===== src/rtl/mips_pkg.sv =====
// Shared definitions for the MIPS core: forwarding-select encodings,
// the "operand unused" Tuse marker, MDU latency defaults and the
// register-match helper used by the hazard logic.
package mips_pkg;

  // Decode-stage forwarding sources
  localparam logic [1:0] FWD_D_GRF = 2'd0;
  localparam logic [1:0] FWD_D_E   = 2'd1;
  localparam logic [1:0] FWD_D_M   = 2'd2;

  // Execute-stage forwarding sources
  localparam logic [1:0] FWD_E_PIPE = 2'd0;
  localparam logic [1:0] FWD_E_M    = 2'd1;
  localparam logic [1:0] FWD_E_W    = 2'd2;

  // Memory-stage store-data forwarding sources
  localparam logic FWD_M_PIPE = 1'b0;
  localparam logic FWD_M_W    = 1'b1;

  // Tuse value meaning the instruction never reads this operand
  localparam logic [1:0] TUSE_NONE = 2'd3;

  // Default MDU busy lengths
  localparam int MULT_CYCLES_DEF = 5;
  localparam int DIV_CYCLES_DEF  = 10;

  // A stage produces register r when it writes r and r is not $0
  function automatic logic regMatch(input logic [4:0] r,
                                    input logic       regWrite,
                                    input logic [4:0] a3);
    return (r != 5'd0) && regWrite && (a3 == r);
  endfunction

endpackage


===== src/rtl/md_busy_ctr.sv =====
// Multiply/divide busy counter. A start in E loads the operation length;
// the count then runs down to zero. An interrupt in the same cycle
// cancels the start, but a count already running is left alone.
module md_busy_ctr
  import mips_pkg::*;
#(
  parameter int MULT_CYCLES = MULT_CYCLES_DEF,
  parameter int DIV_CYCLES  = DIV_CYCLES_DEF
) (
  input  logic clk,
  input  logic reset,
  input  logic IntReq,
  input  logic E_md_start,
  input  logic E_md_div,
  output logic md_busy
);

  localparam int MaxCycles = (MULT_CYCLES > DIV_CYCLES) ? MULT_CYCLES : DIV_CYCLES;
  localparam int CntW      = $clog2(MaxCycles + 1);

  logic            startOk;
  logic [CntW-1:0] busyCnt_q;
  logic [CntW-1:0] busyCnt_d;

  assign startOk = E_md_start & ~IntReq;

  // A new start reloads the counter ahead of the decrement, so back-to-back issues chain
  always_comb begin
    busyCnt_d = busyCnt_q;
    if (startOk) begin
      busyCnt_d = E_md_div ? CntW'(DIV_CYCLES) : CntW'(MULT_CYCLES);
    end else if (busyCnt_q != '0) begin
      busyCnt_d = busyCnt_q - 1'b1;
    end
  end

  // Count register, cleared at once by reset
  always_ff @(posedge clk or posedge reset) begin
    if (reset) begin
      busyCnt_q <= '0;
    end else begin
      busyCnt_q <= busyCnt_d;
    end
  end

  // Busy already in the issue cycle so a dependent mfhi/mflo in D stalls immediately
  assign md_busy = (busyCnt_q != '0) | startOk;

endmodule


===== src/rtl/hazard_ctrl.sv =====
// Pipeline hazard controller: decode-stage stall/bubble decision,
// forwarding selects for D, E and M, MDU busy tracking and a
// saturating count of stall cycles.
module hazard_ctrl
  import mips_pkg::*;
#(
  parameter int MULT_CYCLES = MULT_CYCLES_DEF,
  parameter int DIV_CYCLES  = DIV_CYCLES_DEF
) (
  input  logic        clk,
  input  logic        reset,
  input  logic        IntReq,
  input  logic [4:0]  D_rs,
  input  logic [4:0]  D_rt,
  input  logic [1:0]  D_Tuse_rs,
  input  logic [1:0]  D_Tuse_rt,
  input  logic        D_md,
  input  logic [4:0]  E_rs,
  input  logic [4:0]  E_rt,
  input  logic [4:0]  M_rt,
  input  logic [4:0]  E_A3,
  input  logic [4:0]  M_A3,
  input  logic [4:0]  W_A3,
  input  logic        E_RegWrite,
  input  logic        M_RegWrite,
  input  logic        W_RegWrite,
  input  logic [1:0]  E_T_new,
  input  logic [1:0]  M_T_new,
  input  logic        E_md_start,
  input  logic        E_md_div,
  output logic        stall,
  output logic        flush_E,
  output logic [1:0]  fwd_D_rs,
  output logic [1:0]  fwd_D_rt,
  output logic [1:0]  fwd_E_rs,
  output logic [1:0]  fwd_E_rt,
  output logic        fwd_M_rt,
  output logic        md_busy,
  output logic [31:0] stall_count
);

  logic        eMatchDrs, mMatchDrs, eMatchDrt, mMatchDrt;
  logic        dataStall, mdStall;
  logic [31:0] stallCount_q;
  logic [31:0] stallCount_d;

  md_busy_ctr #(
    .MULT_CYCLES (MULT_CYCLES),
    .DIV_CYCLES  (DIV_CYCLES)
  ) u_md_busy_ctr (
    .clk        (clk),
    .reset      (reset),
    .IntReq     (IntReq),
    .E_md_start (E_md_start),
    .E_md_div   (E_md_div),
    .md_busy    (md_busy)
  );

  assign eMatchDrs = regMatch(D_rs, E_RegWrite, E_A3);
  assign mMatchDrs = regMatch(D_rs, M_RegWrite, M_A3);
  assign eMatchDrt = regMatch(D_rt, E_RegWrite, E_A3);
  assign mMatchDrt = regMatch(D_rt, M_RegWrite, M_A3);

  // An unused operand carries Tuse 3, which no T_new can exceed
  assign dataStall = (eMatchDrs && (E_T_new > D_Tuse_rs)) ||
                     (mMatchDrs && (M_T_new > D_Tuse_rs)) ||
                     (eMatchDrt && (E_T_new > D_Tuse_rt)) ||
                     (mMatchDrt && (M_T_new > D_Tuse_rt));
  assign mdStall   = D_md & md_busy;

  // The exception flush owns the pipeline while IntReq is up
  assign stall   = (dataStall | mdStall) & ~IntReq;
  assign flush_E = stall;

  // Nearest ready producer wins; W into D is handled by GRF write-before-read
  always_comb begin
    fwd_D_rs = FWD_D_GRF;
    fwd_D_rt = FWD_D_GRF;
    fwd_E_rs = FWD_E_PIPE;
    fwd_E_rt = FWD_E_PIPE;
    fwd_M_rt = FWD_M_PIPE;

    if (eMatchDrs && (E_T_new == 2'd0)) fwd_D_rs = FWD_D_E;
    else if (mMatchDrs && (M_T_new == 2'd0)) fwd_D_rs = FWD_D_M;

    if (eMatchDrt && (E_T_new == 2'd0)) fwd_D_rt = FWD_D_E;
    else if (mMatchDrt && (M_T_new == 2'd0)) fwd_D_rt = FWD_D_M;

    if (regMatch(E_rs, M_RegWrite, M_A3) && (M_T_new == 2'd0)) fwd_E_rs = FWD_E_M;
    else if (regMatch(E_rs, W_RegWrite, W_A3)) fwd_E_rs = FWD_E_W;

    if (regMatch(E_rt, M_RegWrite, M_A3) && (M_T_new == 2'd0)) fwd_E_rt = FWD_E_M;
    else if (regMatch(E_rt, W_RegWrite, W_A3)) fwd_E_rt = FWD_E_W;

    if (regMatch(M_rt, W_RegWrite, W_A3)) fwd_M_rt = FWD_M_W;
  end

  // Stall counter saturates instead of wrapping
  always_comb begin
    stallCount_d = stallCount_q;
    if (stall && (stallCount_q != 32'hFFFF_FFFF)) begin
      stallCount_d = stallCount_q + 32'd1;
    end
  end

  // Stall counter register
  always_ff @(posedge clk or posedge reset) begin
    if (reset) begin
      stallCount_q <= 32'd0;
    end else begin
      stallCount_q <= stallCount_d;
    end
  end

  assign stall_count = stallCount_q;

endmodule


===== config.mk =====
export PLATFORM = asap7
export DESIGN_NAME = hazard_ctrl
export DESIGN_NICKNAME = d
export VERILOG_FILES = /design/src/rtl/mips_pkg.sv /design/src/rtl/md_busy_ctr.sv /design/src/rtl/hazard_ctrl.sv
export SDC_FILE = /design/constraint.sdc
export NUM_CORES = 1
export LEC_CHECK = 0
export ABC_CLOCK_PERIOD_IN_PS = 780
export BUFFER_PORTS_ARGS = -buffer_cell BUFx2_ASAP7_75t_R
export CORE_ASPECT_RATIO = 0.5
export CORE_MARGIN = 1
export CORE_UTILIZATION = 55
export CORNER = TC
export CTS_CLUSTER_SIZE = 14
export DETAILED_ROUTE_END_ITERATION = 7
export GPL_TIMING_DRIVEN = 1
export PLACE_DENSITY = 0.85
export SLEW_MARGIN = 10
export SYNTH_ARGS = -nofsm -noshare
export SYNTH_HDL_FRONTEND = slang
export SYNTH_SLANG_ARGS = --single-unit

===== constraint.sdc =====
# times in ps, capacitances in fF
create_clock -name clk -period 780 [get_ports clk]
set_input_delay 117 -clock clk [delete_from_list [all_inputs] [get_ports clk]]
set_output_delay 117 -clock clk [all_outputs]
set_load 0.5 [all_outputs]

### Word-level counts from Yosys, hierarchy flattened

Index checks and enable logic that the tools add are counted.
Widths: inputs -> output; s select.

* register bits after elaboration: 36
* input port bits: 57
* output and inout bits: 44
* logic and storage cells: 77

* add/subtract/negate cells: 2
* order comparisons: 4
* equal/unequal tests: 10
* muxes and demuxes: 12
* bitwise operators: 6
* reductions and logical operators: 41

Operator list (number)
* $eq 5x5->1: 9
* $add 32x1->32 const B: 1
* $ne 32x32->1 const B: 1
* $logic_and 1x1->1: 29
* $reduce_bool 5->1: 5
* $mux 2: 8
* $mux 4: 3
* $gt 2x2->1: 4
* $logic_not 2->1: 2
* $reduce_bool 4->1: 1
* $sub 4x1->4 const B: 1
* $and 1x1->1: 3
* $logic_or 1x1->1: 3
* $or 1x1->1: 2
* $reduce_bool 2->1: 1
* $mux 1: 1
* $not 1->1: 1

### Logic depth before layout (Yosys ltp)

Gate-level depths: netlist (run 1).

* word-level depth: 10
* mapped depth: 9
* gate-level depth less buffers: 7

### By module

Synthesis (run 1) repeated with hierarchy kept, for this count alone.

* cells, all modules: 292
* area total of the unflattened synthesis: 40.955 um^2

By module, submodules not included
* hazard_ctrl: instances 1, cells each 266, area an instance 37.398 um^2
* md_busy_ctr: instances 1, cells each 26, area an instance 3.558 um^2

### Worst setup path before layout (run 1)

OpenSTA, ideal clock, no wires.

* path type: input to output
* start point: input D_rt[4]
* end point: output stall
* data arrival time: 351.3 ps
* slack: 311.7 ps
* cell stages on the path: 9
* buffers on the path: 2
* cells stage by stage: OR5x1 -> INVx1 -> OR3x1 -> OAI21x1 -> OR4x1 -> BUFx2 -> NAND2x1 -> INVx1 -> BUFx2

* word-level cells in the longest chain between the ends: 8

RTL lines
* from (decl): RTL line hazard_ctrl.sv:14 `input logic [4:0] D_rt,`
* $reduce_bool 5->1: RTL line mips_pkg.sv:31 `return (r != 5'd0) && regWrite && (a3 == r);`
* $logic_and 1x1->1 (2 in a row): RTL line mips_pkg.sv:31
* $logic_and 1x1->1: RTL line hazard_ctrl.sv:67 `(eMatchDrt && (E_T_new > D_Tuse_rt)) ||`
* $logic_or 1x1->1: RTL line hazard_ctrl.sv:66 `(mMatchDrs && (M_T_new > D_Tuse_rs)) ||`
* $logic_or 1x1->1 *: RTL line hazard_ctrl.sv:67
* $or 1x1->1 *: RTL line hazard_ctrl.sv:72 `assign stall = (dataStall | mdStall) & ~IntReq;`
* $and 1x1->1 *: RTL line hazard_ctrl.sv:72
* to (decl): RTL line hazard_ctrl.sv:31 `output logic stall,`

Mark *: on every way between the ends. The rest lies on a longest branch, timed or not.

### Worst setup path after layout (run 1)

* start point: input D_rt[0]
* end point: output stall

The elaborated chain is that of the path after synthesis.

==> summary.md, run 1 <==
| Metric | Value |
|---|---|
| Most common cell after layout, fill and taps aside | `BUFx2` |
| Routed M2 length | `297 µm` |
| Fin crit share | `0.673` |
| CTS tree | `done` |
| RePlAce Congestion | `0.554` |
| Global route overflow | `0` |
| Number of hold buffers added after cts | `0` |
| First-pass GRT wire length | `1.42 mm` |
| Total GRT Usage | `0.0917` |
| # setup viols final | `0` |
| Worst vdd ir | `1.09 mV` |
| Max Fclk | `1900 MHz` |
| Area growth, synth to finish | `24.6%` |
| Diodes inserted | `0` |
| RSZ-0062 raised after global routing | `false` |
| Rows | `22` |
| Synth warnings | `1` |
| M3 routed WL | `384 µm` |
| Post-Route Setup TNS | `0 ps` |
| Routed vias | `3,308` |
| Final Power | `0.162 mW` |
| Fillers | `409` |
| Worst EP required | `663 ps` |
| Fin Clk Skew | `3.93 ps` |
| M4 Routed Length | `147 µm` |
| TritonCTS Buffers | `5` |
| Vias in the first global route | `3,198` |
| Drt drc | `0` |
| Worst hold margin | `61.9 ps` |
| Vias per cell | `6.63` |
| Worst setup SP type | `primary input` |
| Share of cells above drive strength 1 | `0.387` |
| Area of the multi-input gates | `25.5 µm²` |
| Drt first pass iters | `3` |
| Die Ht | `8.22 µm` |
| PD cells | `3050 mW/mm²` |
| Nets | `511` |
| Die W | `14.4 µm` |
| Worst-path clk slew | `24 ps` |
| Yosys cell types | `33` |
| Clock period minus worst slack | `525 ps` |
| Total Wirelength | `864 µm` |
| Dpl hpwl | `711 µm` |
| Maxcap violations | `0` |
| Avg Inst Size Synth | `0.134 µm²` |
| CTS Sinks | `36` |
| Sequential share of the synthesized area | `0.321` |
| Root Driver | `BUFx4` |
| Largest net degree at the start of global routing | `37` |
| Status | `finished clean` |
| FF+latch count, synth | `36` |
| Max_slew headroom | `0.656` |
| Synthesized area | `42.6 µm²` |
| Crit end category | `output port` |
| Starting DRT DRC Count | `110` |
| Ports | `101` |
| Primary FF master, synth | `DFFASRHQNx1` |
| Worst Path Class, Setup | `in2out` |
| Initial core utilization | `0.580` |
| Antenna Nets Post-Route | `0` |
| Slew Viols, Final | `0` |
| Slew @ Worst Pin | `110 ps` |
| Clk Latency, worst-skew pair | `57 ps` |
| Most frequent cells in the layout | `BUFx2, INVx1, XNOR2x2` |
| Maximum root-to-sink buffer count | `2` |
| Storage cell area | `13.6 µm²` |
| Hold Path Class | `reg2reg` |
| Post-Synthesis Cells | `318` |
| CP max FO | `33` |
| Post_cts resized | `0` |
| Drt wl/cell | `1.73 µm` |
| Post-synth ARST share | `1.00` |
| Die ar. | `119 µm²` |
| H-tree levels | `2` |
| Cell leakage power | `43.4 nW` |
| Port Buf Inserts | `100` |
| Final hold violation count | `0` |
| Post-CTS setup repair buffer count | `0` |
| Data arrival, critical path | `408 ps` |
| Core area | `73.5 µm²` |
stage by stage:
step	instances	instance area (µm²)	util	worst slack, ps
final	499	53.1	0.722	255
after global routing	499	53.1	0.722	250
after CTS	499	53.1	0.722	263
after detailed placement	491	52.2	0.710	263
after global placement	491	52.2	0.710	264
after floorplan	353	44.1	-	312
sequential cells by signal, summed over array words and instances (netlist names):
name,count
stall_count,32
u_md_busy_ctr.busyCnt_q,4
final timing paths:
check                                       startpoint                                      to  slack, ps  cells past startpoint
hold reg to reg             stall_count[2]$_DFFE_PP0P_              stall_count[2]$_DFFE_PP0P_         62                      1
hold / removal              stall_count[2]$_DFFE_PP0P_              stall_count[2]$_DFFE_PP0P_         62                      1
max in group asynchronous                        reset              stall_count[9]$_DFFE_PP0P_        654                      3
min in group asynchronous                        reset  u_md_busy_ctr.busyCnt_q[1]$_DFFE_PP0P_         94                      3
setup / recovery                               D_rt[0]                                   stall        255                     10
setup reg to reg           stall_count[13]$_DFFE_PP0P_             stall_count[27]$_DFFE_PP0P_        336                      7
metal layers:
layer | GRT usage | vias up | part of all wire
M7 | 0 | - | 0
M6 | 0 | 0 | 0
M5 | 0.0285 | 0 | 0.039
M4 | 0.0589 | 44 | 0.17
M3 | 0.168 | 244 | 0.44
M2 | 0.199 | 1724 | 0.34
M1 | - | 1296 | -
report_power, final:
part           switching (mW)  internal, mW
combinational          0.0263        0.0312
clock                  0.0195        0.0181
sequential            0.00923        0.0578
cell families (layout without fill, tap and decap cells):
family          after synthesis  in the layout  share of synthesized area
fa+ha+maj                     3              3                    0.00925
flops                        36             36                      0.321
buf+inv                      70            172                     0.0795
simple gates                120            120                      0.276
compound gates               27             27                     0.0774
xor+xnor                     61             61                      0.237
other cells                   1             36                    0.00103
final cells by class:
type	count	area share
Multi-Input combinational cell	211	0.481
Clock inverter	2	0.00302
Inverter	62	0.0511
Tie cell	36	0.0297
Timing Repair Buffer	102	0.141
Tap cell	44	0.0242
Clock buffer	6	0.0135
Sequential cell	36	0.257
Yosys cell counts (4+ instances only):
cell | n | area [µm²]
XNOR2x1 | 20 | 3.50
AND5x1 | 14 | 1.63
INVx1 | 62 | 2.71
OA211x2 | 4 | 0.467
OR3x1 | 8 | 0.700
AND3x1 | 18 | 1.57
AOI22x1 | 5 | 0.729
OA21x2 | 4 | 0.408
XNOR2x2 | 37 | 5.93
AND4x1 | 20 | 2.04
NAND2x1 | 13 | 1.14
OR5x1 | 7 | 0.816
OR4x1 | 11 | 1.12
AO21x1 | 4 | 0.350
BUFx2 | 6 | 0.437
XOR2x2 | 4 | 0.642
NOR2x1 | 17 | 1.49
AND2x2 | 6 | 0.525
DFFASRHQNx1 | 36 | 13.6
critical path, cell delays in order:
cell	delay, ps
BUFx2	21
OR5x1	55
INVx1	18
OR3x1	19
OAI21x1	9
OR4x1	39
BUFx3	41
NAND2x1	33
INVx1	20
BUFx2	23
(Power assumes the default switching activity.)
==> run 2: changes to the inputs <==
ABC_AREA = 1   (was default)
ABC_CLOCK_PERIOD_IN_PS = 441   (was 780)
CORE_UTILIZATION = 50   (was 55)
PLACE_DENSITY = 0.79   (was 0.85)
clock period = 441 ps   (was 780 ps; I/O delays follow)
==> run 2 against run 1 <==
Net effect: clock power up 70%; core utilization down 12 points; flip-flop and latch count unchanged; sequential share of layout area down 4.5 points; worst hold slack worse by 14 ps; first-iteration DRC count down 60%; largest cell class unchanged; register-to-register slack worse by 270 ps; power up 73%; critical path depth down 3.
==> summary.md, run 2 <==
| Metric | Value |
|---|---|
| Drt first pass iters | `4 (+1)` |
| Worst vdd ir | `1.65 mV (+50%)` |
| Top-count cell post-synth | `OAI21x1` |
| RSZ-0062 raised after global routing | `false` |
| Synth top area share | `0.251 (-0.0693)` |
| Pre-CTS setup slack | `71.5 ps (-192 ps)` |
| Clk Latency, worst-skew pair | `55 ps (-2 ps)` |
| Synth top area cells | `DFFASRHQNx1, OAI21x1, XOR2x2` |
| FF+latch count, synth | `36 (unchanged)` |
| Die Ht | `9.37 µm (+14%)` |
| Worst-path clk slew | `22 ps (-3 ps)` |
| Ports | `101 (unchanged)` |
| H-tree levels | `2 (unchanged)` |
| Routed vias | `3,827 (+16%)` |
| Most common cell on crit path | `NAND3x1` |
| Die ar. | `157 µm² (+32%)` |
| Primary FF master, synth | `DFFASRHQNx1` |
| Reg-to-reg slack, setup | `63 ps (-272 ps)` |
| Nets | `595 (+16%)` |
| Fillers | `572 (+40%)` |
| Most common cell after layout, fill and taps aside | `BUFx2` |
| Post-Route Setup TNS | `0 ps (unchanged)` |
| Yosys cell types | `42 (+27%)` |
| Worst path max stage delay | `80 ps (+25 ps)` |
| Storage cell area | `13.6 µm² (unchanged)` |
| Fin Clk Skew | `3.02 ps (-0.911 ps)` |
| Main combinational cell family by area after synthesis | `simple AND/OR/NAND/NOR gates` |
| CTS tree | `done` |
| RePlAce Congestion | `0.575 (+3.8%)` |
| Worst Path Class, Setup | `reg2reg` |
| # setup viols final | `0 (unchanged)` |
| Complex-gate fraction of the synthesized area | `0.202 (+0.124)` |
| Most frequent cells in the layout | `BUFx2, OAI21x1, INVx1` |
| Total GRT Usage | `0.0845 (-0.00724)` |
| Crit end category | `flip-flop` |
| Crit path cell chain | `NOR2x2, NAND3x1, NOR3x2, AND4x2, NAND3x1, NAND2x2, OAI21x1` |
| Drt drc | `0 (unchanged)` |
| Share of cells above drive strength 1 | `0.462 (+0.0752)` |
| Area growth, synth to finish | `18.3%` |
| Commonest cells post-synth | `OAI21x1, INVx1, DFFASRHQNx1` |
| Post-Synthesis Cells | `404 (+27%)` |
| Cell leakage power | `51.8 nW (+19%)` |
| Initial core utilization | `0.507 (-0.0723)` |
| Post-synth top area cell | `DFFASRHQNx1` |
| PD cells | `4360 mW/mm² (+43%)` |
| Maximum root-to-sink buffer count | `2 (unchanged)` |
| Vias in the first global route | `3,868 (+21%)` |
| First-pass GRT wire length | `1.74 mm (+23%)` |
| Sequential share of the synthesized area | `0.251 (-0.0693)` |
| Synthesized-area fraction occupied by and/or/nand/nor cells | `0.274 (-0.00140)` |
| Max FFs per register | `32 (unchanged)` |
| Die W | `16.7 µm (+16%)` |
| Post-synth ARST share | `1.00 (unchanged)` |
| Final WS setup | `63.2 ps (-192 ps)` |
| Global route overflow | `0 (unchanged)` |
| Rows | `27 (+23%)` |
| Maxcap violations | `0 (unchanged)` |
| Core area | `107 µm² (+46%)` |
| Port Buf Inserts | `100 (unchanged)` |
| Largest net degree at the start of global routing | `33 (-11%)` |
| Post-synthesis adder-cell area fraction | `0.00966 (+0.000415)` |
| Max_slew headroom | `0.368 (-0.288)` |
| Max Fclk | `2650 MHz` |
| Dpl hpwl | `879 µm (+24%)` |
| Post_cts resized | `0 (unchanged)` |
| Fin crit share | `0.857` |
| Avg Inst Size Synth | `0.134 µm² (+0.44%)` |
| Worst setup SP type | `flip-flop` |
| Synth warnings | `1 (unchanged)` |
| Final Power | `0.280 mW (+73%)` |
| TritonCTS Buffers | `5 (unchanged)` |
| Clock period minus worst slack | `378 ps` |
| CTS Sinks | `36 (unchanged)` |
| Data arrival, critical path | `411 ps (+3 ps)` |
| Final hold violation count | `0 (unchanged)` |
| Worst path slowest cell | `DFFASRHQNx1` |
| CP max FO | `30 (-9.1%)` |
| Synthesized area | `54.3 µm² (+28%)` |
| Starting DRT DRC Count | `44 (-60%)` |
| Post-synthesis xor/xnor area fraction | `0.163 (-0.0737)` |
| Number of hold buffers added after cts | `0 (unchanged)` |
| Hold Path Class | `in2reg` |
| Total Wirelength | `1.04 mm (+20%)` |
| Slew Viols, Final | `0 (unchanged)` |
| Drt wl/cell | `1.75 µm (+0.90%)` |
| Worst EP required | `474 ps (-189 ps)` |
| Area of the multi-input gates | `35.2 µm² (+38%)` |
| Root Driver | `BUFx4` |
| Diodes inserted | `0 (unchanged)` |
| Vias per cell | `6.45 (-2.6%)` |
| Status | `finished clean` |
| Antenna Nets Post-Route | `0 (unchanged)` |
| Slew @ Worst Pin | `202 ps (+92.2 ps)` |
| Post-CTS setup repair buffer count | `0 (unchanged)` |
## run 2: metal layers
layer	wire, µm	vias up	GRT usage
M7	0	-	0
M6	0	0	0
M1	-	1515	-
M2	361	2066	0.172
M5	33	0	0.0199
M3	518	198	0.175
M4	122	48	0.0442
## run 2: critical path: cells and delay by family (launching register included)
family           cells  cell delay (ps)
AND/OR/NAND/NOR      6              231
flip-flops           1               80
AO/OA/AOI/OAI        1               32
## run 2: final cells by class
type                            instances  share of cell area
Multi-Input combinational cell        284               0.548
Sequential cell                        36               0.212
Timing Repair Buffer                  103               0.119
Inverter                               72              0.0583
Tap cell                               54              0.0245
Tie cell                               36              0.0245
Clock buffer                            8              0.0129
## run 2: worst paths after layout
kind                            cells past startpoint                                     end                         from
max in group asynchronous                           3             stall_count[15]$_DFFE_PP0P_                        reset
worst min-delay path                                3  u_md_busy_ctr.busyCnt_q[3]$_DFFE_PP0P_                     E_md_div
worst min register to register                      1             stall_count[31]$_DFFE_PP0P_  stall_count[31]$_DFFE_PP0P_
worst max-delay path                                7             stall_count[14]$_DFFE_PP0P_   stall_count[0]$_DFFE_PP0P_
min in group asynchronous                           2             stall_count[26]$_DFFE_PP0P_                        reset
worst max register to register                      7             stall_count[14]$_DFFE_PP0P_   stall_count[0]$_DFFE_PP0P_
## run 2: kinds of logic after synthesis
group	after synthesis
buffers and inverters	83
adder cells (fa/ha/maj)	4
other	1
AND/OR/NAND/NOR	128
flip-flops	36
XOR/XNOR	55
AO/OA/AOI/OAI	97
## run 2: per-stage QoR
| step | utilization | std cells | hold WS (ps) | cell area [µm²] |
|---|---|---|---|---|
| 2_1_floorplan | - | 439 | 63.7 | 55.9 |
| 3_3_place_gp | 0.593 | 585 | 65.2 | 63.5 |
| 3_5_place_dp | 0.593 | 585 | 66.7 | 63.5 |
| 4_1_cts | 0.600 | 593 | 47.3 | 64.3 |
| 5_1_grt | 0.600 | 593 | 46.0 | 64.3 |
| 6_report | 0.600 | 593 | 48.3 | 64.3 |
## run 2: power by group
part	switching, mW	internal [mW]	total (mW)
sequential	0.0140	0.0767	0.0908
clock	0.0314	0.0325	0.0639
combinational	0.0669	0.0587	0.126
==> run 3: changes to the inputs <==
CORE_ASPECT_RATIO = 0.6   (was 0.5)
CORE_UTILIZATION = 40   (was 50)
PLACE_DENSITY = 0.66   (was 0.79)
==> run 3 against run 2 <==
Net effect: highest routed layer unchanged; worst hold slack got worse by 1.0 ps; cell count rose by 2.7%; sequential share of layout area fell by 0.28 points; maximum frequency rose by 1.9%; worst setup slack improved by 6.9 ps; clock-buffer cell count fell by 1; register-to-register slack improved by 10 ps; first-iteration DRC count rose by 68%; combinational power barely moved; clock power rose by 11%; via count rose by 4.8%; critical path depth rose by 1.
==> summary.md, run 3 (synthesis results as in run 2) <==
| Metric | Value |
|---|---|
| Status | `finished clean` |
| PD cells | `4460 mW/mm² (+2.3%)` |
| Most common cell on crit path | `NAND2x2` |
| Worst path max stage delay | `70 ps (-10 ps)` |
| Die Ht | `11.0 µm (+18%)` |
| Worst Path Class, Setup | `reg2out` |
| Maxcap violations | `0 (unchanged)` |
| CP max FO | `5 (-83%)` |
| Finished Cell Area | `65.1 µm² (+1.3%)` |
| Inst Count DP | `601 (+2.7%)` |
| Clock period minus worst slack | `371 ps (-6.90 ps)` |
| Critical path depth | `8 (+1)` |
| Data arrival, critical path | `305 ps (-106 ps)` |
| Reg2reg start | `stall_count[0]$_DFFE_PP0P_` |
| Largest net degree at the start of global routing | `21 (-36%)` |
| Internal power | `0.173 mW (+3.3%)` |
| Final core utilization | `0.487 (-0.113)` |
| Post_cts resized | `0 (unchanged)` |
| H-tree levels | `2 (unchanged)` |
| Nets | `599 (+0.67%)` |
| Crit end category | `output port` |
| Initial core utilization | `0.406 (-0.101)` |
| Fin Clk Skew | `4.06 ps (+1.04 ps)` |
| Port Buf Inserts | `100 (unchanged)` |
| Slew Viols, Final | `0 (unchanged)` |
| Crit path cell chain | `AND2x4, NAND2x2, OR3x1, NAND2x2, OAI21x1, INVx2, AOI21x1, BUFx2` |
| Vias in the first global route | `3,836 (-0.83%)` |
| Post-CTS setup repair buffer count | `0 (unchanged)` |
| CTS tree | `done` |
| Crit path buffers/inverters | `2 (+2)` |
| Switch share | `0.403 (+0.00215)` |
| Cell leakage power | `52.7 nW (+1.8%)` |
| Final WS setup | `70.1 ps (+6.90 ps)` |
| Drt drc | `0 (unchanged)` |
| Power share of the combinational group | `0.444 (-0.004)` |
| Antenna Nets Post-Route | `0 (unchanged)` |
| Cell Area, Placed | `64.2 µm² (+1.2%)` |
| Worst setup path startpoint | `u_md_busy_ctr.busyCnt_q[0]$_DFFE_PP0P_` |
| Cells on worst reg2reg path | `10 (+3)` |
| Finished Layout Cells | `609 (+2.7%)` |
| # setup viols final | `0 (unchanged)` |
| Starting DRT DRC Count | `74 (+68%)` |
| Final Power | `0.291 mW (+3.7%)` |
| Hold Path Class | `in2reg` |
| Core area | `134 µm² (+25%)` |
| Fillers | `699 (+22%)` |
| Die W | `17.0 µm (+1.8%)` |
| Worst path slowest cell | `DFFASRHQNx1` |
| CP top delay family | `simple AND/OR/NAND/NOR gates` |
| Number of hold buffers added after cts | `0 (unchanged)` |
| Worst-path clk slew | `22 ps (about the same)` |
| Most common cell after layout, fill and taps aside | `BUFx2` |
| First-pass GRT wire length | `1.84 mm (+5.3%)` |
| Most frequent cells in the layout | `BUFx2, OAI21x1, INVx1` |
| Slew @ Worst Pin | `181 ps (-21.0 ps)` |
| Hold_sp | `E_md_div` |
| Fin crit share | `0.841 (-0.0157)` |
| Total GRT Usage | `0.0756 (-0.00887)` |
| Drt wl/cell | `1.86 µm (+6.3%)` |
| Worst EP required | `375 ps (-99 ps)` |
| Root Driver | `BUFx4` |
| Max Fclk | `2700 MHz (+1.9%)` |
| Share of cells above drive strength 1 | `0.466 (+0.00396)` |
| Ports | `101 (unchanged)` |
| Vias per cell | `6.58 (+2.0%)` |
| Share of power burned in registers | `0.313 (-0.011)` |
| Hold Path Depth | `3 (unchanged)` |
| Worst setup SP type | `flip-flop` |
| Clock Power Share | `0.244 (+0.016)` |
| Rows | `33 (+22%)` |
| Max_slew headroom | `0.434 (+0.0656)` |
| Switching pwr | `0.117 mW (+4.2%)` |
| Final hold violation count | `0 (unchanged)` |
| Total Wirelength | `1.13 mm (+9.2%)` |
| Routed vias | `4,010 (+4.8%)` |
| Global route overflow | `0 (unchanged)` |
| Clk Latency, worst-skew pair | `56 ps (+2 ps)` |
| Die ar. | `188 µm² (+20%)` |
| CTS Sinks | `36 (unchanged)` |
| Max FFs per register | `32 (unchanged)` |
| Dpl hpwl | `960 µm (+9.2%)` |
| Pre-CTS setup slack | `72.1 ps (+0.580 ps)` |
| Drt first pass iters | `4 (unchanged)` |
| Diodes inserted | `0 (unchanged)` |
| Worst vdd ir | `1.81 mV (+10%)` |
| RSZ-0062 raised after global routing | `false` |
| RePlAce Congestion | `0.564 (-2.0%)` |
| Worst hold margin | `47.3 ps (-1.05 ps)` |
| Area growth, synth to finish | `19.9%` |
| Post-Route Setup TNS | `0 ps (unchanged)` |
| TritonCTS Buffers | `5 (unchanged)` |
| Maximum root-to-sink buffer count | `2 (unchanged)` |
run 3: final cells by class:
class / count / area (µm²) / area share
clock inverter: 1 / 0.0729 / 0.00112
tap: 66 / 1.92 / 0.0295
clock buffer: 7 / 0.860 / 0.0132
sequential: 36 / 13.6 / 0.209
tie: 36 / 1.57 / 0.0242
inverter: 72 / 3.75 / 0.0575
timing repair buffer: 107 / 8.08 / 0.124
multi-input combinational: 284 / 35.2 / 0.541
run 3: tightest hold or removal path: stages:
cell and delay, ps:
BUFx2 15, AND3x1 18, AO21x1 19
run 3: worst paths after layout:
check,end,slack (ps)
worst max register to register,stall_count[26]$_DFFE_PP0P_,73
worst min register to register,stall_count[31]$_DFFE_PP0P_,68
min in group asynchronous,stall_count[13]$_DFFE_PP0P_,50
worst max-delay path,flush_E,70
worst min-delay path,u_md_busy_ctr.busyCnt_q[3]$_DFFE_PP0P_,47
max in group asynchronous,stall_count[27]$_DFFE_PP0P_,289
run 3: layer usage:
metal / wire length [µm] / track usage / part of all wire
M3: 454 / 0.124 / 0.40
M2: 502 / 0.197 / 0.44
M7: 0 / 0 / 0
M5: 63 / 0.0245 / 0.056
M4: 110 / 0.0285 / 0.097
M6: 0 / 0 / 0
run 3: power by group through the flow:
| stage | clock network, mW | logic [mW] | registers (mW) |
|---|---|---|---|
| 2_1_floorplan | 0 | 0.104 | 0.0914 |
| 3_3_place_gp | 0 | 0.128 | 0.0928 |
| 3_5_place_dp | 0 | 0.130 | 0.0930 |
| 4_1_cts | 0.0714 | 0.130 | 0.0910 |
| 5_1_grt | 0.0750 | 0.136 | 0.0917 |
| 6_report | 0.0708 | 0.129 | 0.0909 |
